===== src/rtl/score_argmax.sv =====
// -----------------------------------------------------------------------------
// score_argmax
//   Classification stage fed by the neuron-score adder. Tracks the running
//   maximum of NUM_CLASSES signed scores per frame and publishes the winning
//   class index and its score once per completed frame.
//
//   Ports:
//     clk          in   single clock, rising edge
//     GlobalReset  in   synchronous, active-low reset
//     Score_In     in   signed score for the current class
//     Score_Valid  in   Score_In valid this cycle (always accepted)
//     Frame_Clear  in   synchronous abort of the partial frame
//     Class_Out    out  index of the maximum score of the last frame
//     Max_Score    out  maximum score of the last frame
//     Class_Valid  out  one-cycle pulse when Class_Out/Max_Score update
//     Busy         out  high while a frame is partially received
//
//   Optional build macro:
//     ARGMAX_INPUT_REG_EN  registers Score_In/Score_Valid/Frame_Clear once
//                          before the core (adds one cycle to all latencies)
// -----------------------------------------------------------------------------
module score_argmax #(
    parameter int DATA_W      = 26,
    parameter int NUM_CLASSES = 10,
    parameter int IDX_W       = 4
) (
    input  logic                     clk,
    input  logic                     GlobalReset,
    input  logic signed [DATA_W-1:0] Score_In,
    input  logic                     Score_Valid,
    input  logic                     Frame_Clear,
    output logic        [IDX_W-1:0]  Class_Out,
    output logic signed [DATA_W-1:0] Max_Score,
    output logic                     Class_Valid,
    output logic                     Busy
);

    typedef enum logic {S_IDLE = 1'b0, S_ACCUM = 1'b1} state_t;

    localparam logic [IDX_W-1:0] LAST_IDX = IDX_W'(NUM_CLASSES - 1);

    logic signed [DATA_W-1:0] w_score;
    logic                     w_vld;
    logic                     w_clr;

    // ---- input stage (p0) ----
`ifdef ARGMAX_INPUT_REG_EN
    logic signed [DATA_W-1:0] r_score_p0;
    logic                     r_vld_p0;
    logic                     r_clr_p0;

    // Clear travels with the data so clear/valid ordering is preserved.
    always_ff @(posedge clk) begin
        if (!GlobalReset) begin
            r_score_p0 <= '0;
            r_vld_p0   <= 1'b0;
            r_clr_p0   <= 1'b0;
        end else begin
            r_score_p0 <= Score_In;
            r_vld_p0   <= Score_Valid;
            r_clr_p0   <= Frame_Clear;
        end
    end

    assign w_score = r_score_p0;
    assign w_vld   = r_vld_p0;
    assign w_clr   = r_clr_p0;
`else
    assign w_score = Score_In;
    assign w_vld   = Score_Valid;
    assign w_clr   = Frame_Clear;
`endif

    state_t                   r_state;
    state_t                   w_state_nxt;
    logic        [IDX_W-1:0]  r_cnt;
    logic        [IDX_W-1:0]  w_cnt_nxt;
    logic signed [DATA_W-1:0] r_best_score;
    logic        [IDX_W-1:0]  r_best_idx;
    logic        [IDX_W-1:0]  r_class_out;
    logic signed [DATA_W-1:0] r_max_score;
    logic                     r_class_valid;

    logic                     w_first;
    logic                     w_gt;
    logic                     w_last;
    logic signed [DATA_W-1:0] w_cand_score;
    logic        [IDX_W-1:0]  w_cand_idx;
    logic                     w_emit;

    // ---- compare stage (core) ----
    // The first score of a frame loads unconditionally; later scores replace
    // only on a strict signed greater-than, so ties keep the lower index.
    always_comb begin
        w_first      = (r_state == S_IDLE);
        w_gt         = (w_score > r_best_score);
        w_cand_score = r_best_score;
        w_cand_idx   = r_best_idx;
        if (w_first) begin
            w_cand_score = w_score;
            w_cand_idx   = '0;
        end else if (w_gt) begin
            w_cand_score = w_score;
            w_cand_idx   = r_cnt;
        end
        // With a single class the state never leaves IDLE: every score ends a frame.
        w_last = (NUM_CLASSES == 1) ? 1'b1 : (!w_first && (r_cnt == LAST_IDX));
    end

    // Next-state logic: clear dominates a coincident valid score.
    always_comb begin
        w_state_nxt = r_state;
        w_cnt_nxt   = r_cnt;
        if (w_clr) begin
            w_state_nxt = S_IDLE;
            w_cnt_nxt   = '0;
        end else if (w_vld) begin
            if (w_last) begin
                w_state_nxt = S_IDLE;
                w_cnt_nxt   = '0;
            end else begin
                w_state_nxt = S_ACCUM;
                w_cnt_nxt   = r_cnt + 1'b1;
            end
        end
    end

    // Output decode.
    always_comb begin
        w_emit      = w_vld && !w_clr && w_last;
        Class_Out   = r_class_out;
        Max_Score   = r_max_score;
        Class_Valid = r_class_valid;
        Busy        = (r_state == S_ACCUM);
    end

    // ---- result stage ----
    always_ff @(posedge clk) begin
        if (!GlobalReset) begin
            r_state       <= S_IDLE;
            r_cnt         <= '0;
            r_best_score  <= '0;
            r_best_idx    <= '0;
            r_class_out   <= '0;
            r_max_score   <= '0;
            r_class_valid <= 1'b0;
        end else begin
            r_state       <= w_state_nxt;
            r_cnt         <= w_cnt_nxt;
            r_class_valid <= w_emit;
            if (w_vld && !w_clr) begin
                r_best_score <= w_cand_score;
                r_best_idx   <= w_cand_idx;
            end
            if (w_emit) begin
                r_class_out <= w_cand_idx;
                r_max_score <= w_cand_score;
            end
        end
    end

endmodule


===== config.mk =====
export PLATFORM = ihp-sg13g2
export DESIGN_NAME = score_argmax
export DESIGN_NICKNAME = d
export VERILOG_FILES = /design/src/rtl/score_argmax.sv
export SDC_FILE = /design/constraint.sdc
export NUM_CORES = 1
export LEC_CHECK = 0
export ABC_AREA = 1
export BUFFER_PORTS_ARGS = -buffer_cell sg13g2_buf_2
export CELL_PAD_IN_SITES_DETAIL_PLACEMENT = 1
export CELL_PAD_IN_SITES_GLOBAL_PLACEMENT = 1
export CORE_MARGIN = 20
export CORE_UTILIZATION = 45
export CTS_CLUSTER_SIZE = 7
export DETAILED_ROUTE_END_ITERATION = 16
export GPL_TIMING_DRIVEN = 0
export PLACE_DENSITY_LB_ADDON = 0.1
export SLEW_MARGIN = 20
export SYNTH_ARGS = -nofsm -noshare
export SYNTH_HDL_FRONTEND = slang
export SYNTH_SLANG_ARGS = --single-unit

===== constraint.sdc =====
create_clock -name clk -period 1.8 [get_ports clk]
set_clock_uncertainty 0.05 [all_clocks]
set_input_delay 0.18 -clock clk [delete_from_list [all_inputs] [get_ports clk]]
set_output_delay 0.18 -clock clk [all_outputs]
set_load 0.05 [all_outputs]

==> flow_summary.ini, run 1 <==
[detailed_routing]
drc_errors = 0
drtIter0Drc = 158
dr.pass1.iters = 4
vias = 3925
antenna_left = 0
vias_per_cell = 5.63
wirelength_um = 18400
post_drt_wl_per_cell_um = 26.3

[sta]
layout_setup_ws_ns = -0.169
drv_fanout = 1
fin_crit_ns = 1.97
slew_violations = 0
relSlewSlack = 0.877
period_share = 1.09
rsz0062_at_grt = true
fmax_mhz = 508
hold_violations = 0
setup_violations = 56
max_slew.worst_pin.slew_ns = 0.308
setup_tns_ns = -5.87

[floorplanning]
rows = 32
die_w_um = 165
die_area_um2 = 27200
io_pins = 62
start_util = 0.466
fp.dieH_um = 165
core-area_um2 = 15100
tapCellCount = 0

[clock_network]
cts_tree = done
path_clk_slew_ns = 0.03
cts_buffers = 17
clkLatencyLatePin_ns = 0.33
clock-root-buffer = buf_4
htreeDepth = 4
cts.sinks = 66
clk_path_buf_depth = 2

[placed_design]
postPlaceCellArea_um2 = 8240
io_buffers = 60
place.gp.congestion = 0.501
dp_hpwl_um = 13600
dp_slack_ns = -0.509

[finish]
fillers = 1083
final_cell_mix = inv_1 (74), buf_2 (67), tiehi (66)
finalInstanceArea_um2 = 9240
post-route-util = 0.612
drive_above_1_share = 0.308
area_delta_synth_final_pct = 31.2
nets = 715
diodes = 0
final_common_cell = inv_1

[worst_setup_path]
r2r_slack_ns = -0.17
cp_data_arrival_time_ns = 2.13
cp-start-kind = register
cp_max_fo = 8
critPathKind = reg2reg
r2r_cells = 23
r2r-start = r_best_score[13]
required_ns = 1.96
cp-end-kind = register
regToRegEndpoint = Max_Score[17]

[pwr]
power_density_nw_per_um2 = 396
leakagePower_uw = 0.342
p_total_uw = 3650
vdd_drop_max_mv = 6.99

[status]
status = finished, violations left
failed_checks = max-fanout violations, negative setup slack

[global_routing]
gr-total-overflow = 0
grt_max_degree = 17
antenna_found_initial = 0
grt_pass1_vias = 4162
track_usage = 0.0936
grt_pass1_wl_um = 28400

[min_path]
worstHoldStart = Frame_Clear
holdPathEnd = Busy
holdPathStages = 4
hold_path_class = in2reg

[run]
cap_viol_max_count = 0

[logic_synthesis]
synth_area_per_cell_um2 = 14.3
ys.warnings.count = 1
ys_types = 27
yosys_register_bits = 66
syn_area_um2 = 7040
yosysSeqAreaShare = 0.459
synthCells = 492
## critical path: stages (launching register included)
cell and delay [ns]:
dfrbpq_2 0.20, inv_1 0.05, a22oi_1 0.11, nand2_1 0.08, inv_1 0.05, and2_2 0.12, buf_2 0.08, buf_1 0.06
nand3_1 0.08, nand2_1 0.08, nor2b_2 0.05, nand2_2 0.04, nand2_2 0.05, nand2_2 0.04, nand2_2 0.05, nand2_2 0.05
nand2_2 0.08, buf_8 0.10, buf_16 0.07, buf_16 0.07, buf_16 0.07, nand3_1 0.05, nand2_2 0.09, a21oi_2 0.07
## metal layers
metal	wire length, um	track usage	part of all wire	up-vias
Metal1	-	-	-	1995
Metal2	10300	0.249	0.56	1819
Metal3	7330	0.135	0.40	111
Metal4	710	0.00321	0.039	0
Metal5	0	0	0	-
## state kept, by name (all words and copies together), names as in the netlist
signal	flops
Class_Out	4
r_best_score	26
Busy	1
r_best_idx	4
Class_Valid	1
r_cnt	4
Max_Score	26
## where the power goes
group,switching (uW),total [uW],internal (uW)
logic,264,436,171
clock network,464,1160,693
registers,23.2,2060,2040
## repair_timing
action | 4_1_cts | 5_1_grt
hold endpoints to repair | 1 | 0
endpoints found under the setup margin | 52 | 58
pin swaps | 22 | 17
setup buffers | 24 | 8
resized for setup | 29 | 37
hold buffers | 1 | 0
## cells in the mapped netlist
cell type | instances | share of area
buf_2 | 3 | 0.0039
nand2_1 | 51 | 0.053
inv_1 | 60 | 0.046
inv_2 | 2 | 0.0021
nor4_2 | 2 | 0.0062
xnor2_1 | 2 | 0.0041
buf_4 | 1 | 0.0021
a22oi_1 | 7 | 0.011
xor2_1 | 1 | 0.0021
buf_1 | 21 | 0.022
dfrbpq_1 | 66 | 0.46
and2_1 | 1 | 0.0013
nand4_1 | 1 | 0.0015
nand2b_1 | 6 | 0.0077
nor3_1 | 8 | 0.010
nand2_2 | 44 | 0.068
o21ai_1 | 59 | 0.076
buf_8 | 3 | 0.010
nor2b_1 | 5 | 0.0064
a21oi_1 | 46 | 0.059
nor4_1 | 1 | 0.0015
nor3_2 | 1 | 0.0023
tiehi | 1 | 0.0010
nor2_1 | 35 | 0.036
nand3_1 | 34 | 0.044
a21oi_2 | 30 | 0.062
inv_4 | 1 | 0.0015
## stage by stage
| step | cells | hold slack (ns) |
|---|---|---|
| after floorplan | 557 | 0.242 |
| after global placement | 617 | 0.251 |
| after detailed placement | 643 | 0.251 |
| after CTS | 696 | 0.0366 |
| after global routing | 697 | 0.0389 |
| final | 697 | 0.0578 |
## area by class of cell
type	count	area, um^2	share of cell area
clock inverter	14	76.2	0.00825
buffer	27	287	0.0310
multi-input combinational	334	3350	0.363
sequential	66	3240	0.351
tie	66	479	0.0519
inverter	63	352	0.0381
clock buffer	17	392	0.0424
timing repair buffer	110	1060	0.115
## worst max path at each step
stage / slack [ns] / from / to
CTS: -0.06 / r_best_score[15] / r_best_score[17]
floorplan: 0.29 / r_best_score[15] / Max_Score[13]
detailed placement: -0.51 / Score_In[7] / Max_Score[17]
global route: -0.32 / r_best_score[13] / Max_Score[17]
finish: -0.17 / r_best_score[13] / Max_Score[17]
global placement: -0.09 / Score_In[7] / r_best_score[15]
## cells by family (layout without fill, tap and decap cells)
kind of cell              after synthesis  count (layout)  synth area share
buffers and inverters                  91             231            0.0876
other                                   1              66           0.00103
and+or+nand+nor                       189             189             0.238
AOI/OAI and AO/OA                     142             142             0.208
DFF                                    66              66             0.459
xor gates and xnor gates                3               3           0.00619
No activity file was read; power rests on OpenSTA's default activity.
==> run 2: changes to the inputs <==
--- a/config.mk
+++ b/config.mk
@@ -15,6 +15,7 @@
 export DETAILED_ROUTE_END_ITERATION = 16
 export GPL_TIMING_DRIVEN = 0
 export PLACE_DENSITY_LB_ADDON = 0.1
+export SKIP_CTS_REPAIR_TIMING = 1
 export SLEW_MARGIN = 20
 export SYNTH_ARGS = -nofsm -noshare
 export SYNTH_HDL_FRONTEND = slang
==> run 2 against run 1 <==
Effect of this change:
- the run still ends with max-fanout violations, negative setup slack unresolved
- count of clock-buffer cells in the layout unchanged
- fmax up 2.0%
- sequential share of layout area down 0.55 points
- flip-flop and latch count unchanged
- worst setup slack better by 0.038 ns
- global-route usage down 0.54 points
- hold slack worse by 0.0016 ns
- power up 0.75%
- cell count unchanged
- via count up 0.79%
- critical path depth down 2
- register-to-register slack better by 0.04 ns
- largest power group unchanged
==> flow_summary.ini, run 2 (synthesis results as in run 1) <==
[finish]
nets = 715
final_common_cell = inv_1
diodes = 0
drive_above_1_share = 0.321
final_cell_mix = inv_1 (72), tiehi (66), buf_2 (65)
area_delta_synth_final_pct = 33.5
finalInstanceArea_um2 = 9400

[status]
failed_checks = max-fanout violations, negative setup slack
status = finished, violations left

[worst_setup_path]
required_ns = 1.96
cp-start-kind = register
r2r_slack_ns = -0.13
worst-path-buf-inv = 5
critPathKind = reg2reg
critical-path-max-stage-delay_ns = 0.21
cp_cell_sequence = inv_4, nand2_2, o21ai_1, nor3_2, and2_2, nand3_1, nor2_1, nand2_1, nand2_2, nand2_2, nand2_2, nand2_2, nand2_2, nand2_2, buf_8, buf_16, buf_16, buf_16, nand3_1, nand2_2, a21oi_2
cp_top_family = simple AND/OR/NAND/NOR gates
critPathSlowestCell = dfrbpq_2
crit_path_frequent_cell = nand2_2
r2r-start = r_best_score[15]
startpoint = r_best_score[15]
cp_data_arrival_time_ns = 2.09
cp.depth = 21
cp_max_fo = 8
r2r_cells = 21
cp-end-kind = register
regToRegEndpoint = Max_Score[17]

[placed_design]
postPlaceCellArea_um2 = 8240
place.gp.congestion = 0.501
io_buffers = 60
dp_slack_ns = -0.509
dp_hpwl_um = 13600

[clock_network]
clkLatencyLatePin_ns = 0.34
htreeDepth = 4
cts_buffers = 17
cts.sinks = 66
path_clk_slew_ns = 0.04
clk_path_buf_depth = 2
cts_tree = done
clock-root-buffer = buf_4

[global_routing]
grt_max_degree = 17
gr-total-overflow = 0
track_usage = 0.0882
grt_pass1_wl_um = 26800
antenna_found_initial = 0
grt_pass1_vias = 4043

[floorplanning]
die_area_um2 = 27200
core-area_um2 = 15100
die_w_um = 165
fp.dieH_um = 165
io_pins = 62
rows = 32
tapCellCount = 0
start_util = 0.466

[sta]
relSlewSlack = 0.875
period_share = 1.07
max_slew.worst_pin.slew_ns = 0.314
drv_fanout = 1
setup_tns_ns = -4.22
fin_crit_ns = 1.93
slew_violations = 0
layout_setup_ws_ns = -0.131
rsz0062_at_grt = true
setup_violations = 54
fmax_mhz = 518
hold_ws_ns = 0.0562
hold_violations = 0

[pwr]
leakagePower_uw = 0.338
power_density_nw_per_um2 = 392
vdd_drop_max_mv = 5.38
p_total_uw = 3680

[detailed_routing]
post_drt_wl_per_cell_um = 27.2
vias_per_cell = 5.68
wl_metal4_um = 854
dr.pass1.iters = 4
antenna_left = 0
wl_metal3_um = 7440
drc_errors = 0
drtIter0Drc = 190
wl_metal2_um = 10600
wirelength_um = 18900
vias = 3956

[min_path]
holdPathStages = 4
holdPathEnd = Busy
hold_path_class = in2reg
worstHoldStart = Frame_Clear

[run]
cap_viol_max_count = 0
[run 2: cell types whose count changed in the layout (fill, tap and decap cells not counted), moves of 2 or more]
| cell | before | now |
|---|---|---|
| nand2_2 | 59 | 61 |
| inv_2 | 2 | 4 |
| dfrbpq_2 | 4 | 7 |
| buf_2 | 67 | 65 |
| buf_16 | 3 | 7 |
| dfrbpq_1 | 62 | 59 |
| inv_1 | 74 | 72 |
| nand2_1 | 36 | 34 |
[run 2: power by group]
part           internal (uW)  switching [uW]  total [uW]
Combinational            182             271         453
Clock                    693             472        1170
Sequential              2040            23.9        2060
Total                   2910             767        3680
[run 2: layout make-up]
type | count | area (um^2)
repair buffers | 110 | 1180
fillers | 1066 | 5700
flip-flops and latches | 66 | 3250
inverters | 63 | 356
clock buffers | 17 | 392
clock inverters | 14 | 76.2
tie cells | 66 | 479
plain buffers | 27 | 308
multi-input cells | 334 | 3370
[run 2: how the worst max path moves through the flow]
stage / end / slack [ns]
floorplan: Max_Score[13] / 0.29
global placement: r_best_score[15] / -0.09
detailed placement: Max_Score[17] / -0.51
CTS: r_best_score[17] / -0.50
global route: r_best_score[17] / -0.27
finish: Max_Score[17] / -0.13
[run 2: stage by stage]
step	std cells	util
floorplan	557	-
global placement	617	0.534
detailed placement	643	0.546
CTS	674	0.577
global route	697	0.623
finish	697	0.623
[run 2: routing by layer]
layer / GRT usage / vias to the layer above / share of wire
Metal1: - / 1994 / -
Metal2: 0.230 / 1857 / 0.56
Metal3: 0.132 / 105 / 0.39
Metal4: 0.00203 / 0 / 0.045
Metal5: 0 / - / 0
[run 2: worst reg2reg max path, stage delays in order (launching register included)]
cell      delay (ns)
dfrbpq_2        0.21
inv_4           0.04
nand2_2         0.03
o21ai_1         0.09
nor3_2          0.13
and2_2          0.15
nand3_1         0.11
nor2_1          0.08
nand2_1         0.07
nand2_2         0.04
nand2_2         0.05
nand2_2         0.04
nand2_2         0.05
nand2_2         0.05
nand2_2         0.09
buf_8           0.11
buf_16          0.08
buf_16          0.08
buf_16          0.07
nand3_1         0.05
nand2_2         0.09
a21oi_2         0.07
==> run 3: changes to the inputs <==
--- a/config.mk
+++ b/config.mk
@@ -14,7 +14,8 @@
 export CTS_CLUSTER_SIZE = 7
 export DETAILED_ROUTE_END_ITERATION = 16
 export GPL_TIMING_DRIVEN = 0
-export PLACE_DENSITY_LB_ADDON = 0.1
+export PLACE_DENSITY = 0.83
+export REMOVE_ABC_BUFFERS = 1
 export SKIP_CTS_REPAIR_TIMING = 1
 export SLEW_MARGIN = 20
 export SYNTH_ARGS = -nofsm -noshare
==> run 3 against run 2 <==
Effect of this change:
- the flow still finishes with violations (max-fanout violations, negative setup slack)
- register-to-register slack better by 0.03 ns
- sequential share of layout area grew 0.62 points
- power is 0.70% lower
- routed wire length decreased by 2.7%
- flip-flop and latch count unchanged
- first-iteration DRC count increased by 3.2%
- worst setup slack better by 0.025 ns
- count of clock-buffer cells in the layout unchanged
- clock power hardly changed
- global-route usage is 0.085 points lower
- via count decreased by 1.6%
==> flow_summary.ini, run 3 (synthesis results as in run 1) <==
[floorplanning]
die_area_um2 = 27200
die_w_um = 165
fp.dieH_um = 165
io_pins = 62
rows = 32
core-area_um2 = 15100
tapCellCount = 0
start_util = 0.466

[global_routing]
gr-total-overflow = 0
grt_pass1_vias = 3922
grt_max_degree = 17
antenna_found_initial = 0
grt_pass1_wl_um = 26300
track_usage = 0.0874

[sta]
period_share = 1.06
relSlewSlack = 0.891
fin_crit_ns = 1.91
hold_violations = 0
max_slew.worst_pin.slew_ns = 0.273
layout_setup_ws_ns = -0.106
slew_violations = 0
drv_fanout = 1
fmax_mhz = 525
setup_violations = 56
hold_ws_ns = 0.0540
rsz0062_at_grt = true

[clock_network]
clkLatencyLatePin_ns = 0.34
cts_buffers = 17
path_clk_slew_ns = 0.04
clk_path_buf_depth = 2
htreeDepth = 4
clock-root-buffer = buf_4
cts_tree = done
cts.sinks = 66

[finish]
area_delta_synth_final_pct = 31.2
final_cell_mix = inv_1 (74), buf_2 (71), tiehi (66)
multiInputGateArea_um2 = 3410
final_common_cell = inv_1
fillers = 1083
drive_above_1_share = 0.348
nets = 702
diodes = 0
seq_area_um2 = 3250

[placed_design]
dp_hpwl_um = 13100
place.gp.congestion = 0.505
io_buffers = 61
dp_slack_ns = -0.729

[detailed_routing]
drc_errors = 0
wl_metal2_um = 10400
post_drt_wl_per_cell_um = 26.9
wirelength_um = 18400
antenna_left = 0
vias_per_cell = 5.69
dr.pass1.iters = 4
wl_metal4_um = 766
drtIter0Drc = 196
vias = 3893
wl_metal3_um = 7260

[pwr]
leakagePower_uw = 0.341
vdd_drop_max_mv = 19.4
power_density_nw_per_um2 = 396

[worst_setup_path]
cp_max_fo = 8
critPathKind = reg2reg
cp-end-kind = register
cp_data_arrival_time_ns = 2.07
cp-start-kind = register
required_ns = 1.97

[min_path]
hold_path_class = in2reg

[status]
failed_checks = max-fanout violations, negative setup slack
status = finished, violations left

[run]
cap_viol_max_count = 0
## run 3: changes by cell type in the layout (fill, tap and decap cells not counted), moves of 5 or more
cell / before / now
buf_1: 58 / 37
a21oi_2: 44 / 51
buf_16: 7 / 2
buf_2: 65 / 71
buf_4: 1 / 6
a21oi_1: 32 / 25
## run 3: path summary, 6_finish.rpt
check / from / end / cells after the start / slack (ns)
max: r_best_score[13] / r_best_idx[3] / 22 / -0.11
min: Score_In[25] / Max_Score[25] / 3 / 0.05
max reg2reg: r_best_score[13] / r_best_idx[3] / 22 / -0.11
min reg2reg: Max_Score[4] / Max_Score[4] / 2 / 0.28
## run 3: final cells by class
class | instances | area share
Timing Repair Buffer | 124 | 0.139
Multi-Input combinational cell | 334 | 0.369
Inverter | 63 | 0.0381
Sequential cell | 66 | 0.352
Clock buffer | 17 | 0.0424
Clock inverter | 14 | 0.00825
Tie cell | 66 | 0.0519
## run 3: where the power goes
group	switching (uW)	internal [uW]	total, uW
Sequential	22.4	2040	2060
Combinational	262	159	422
Clock	479	694	1170
## run 3: per-layer routing
| layer | GRT usage | part of all wire |
|---|---|---|
| Metal4 | 0 | 0.042 |
| Metal3 | 0.127 | 0.39 |
| Metal2 | 0.234 | 0.56 |
| Metal5 | 0 | 0 |
## run 3: per-stage QoR
step / std cells / setup TNS [ns] / area [um^2] / util / power [uW]
after global routing: 684 / -10.12 / 9230 / 0.612 / 3780
after detailed placement: 633 / -35.86 / 8110 / 0.537 / 2410
after CTS: 664 / -33.60 / 8580 / 0.568 / 3560
final: 684 / -3.86 / 9230 / 0.612 / 3660
after global placement: 590 / -86.08 / 7800 / 0.517 / 2370
after floorplan: 529 / -36.00 / 7250 / - / 2280
## run 3: worst max-delay path, stage by stage (launching register included)
cell and delay [ns]:
dfrbpq_2 0.20, inv_1 0.05, a22oi_1 0.12, nand2_1 0.09
inv_1 0.04, and2_2 0.10, buf_1 0.08, nand3_1 0.11
nand2_2 0.07, nor2b_2 0.04, nand2_2 0.04, nand2_2 0.05
nand2_2 0.04, nand2_2 0.06, nand2_2 0.05, nand2_2 0.08
buf_8 0.11, nand2_2 0.05, buf_2 0.09, buf_8 0.09
nand2_1 0.07, nand2_2 0.04, a21oi_1 0.06
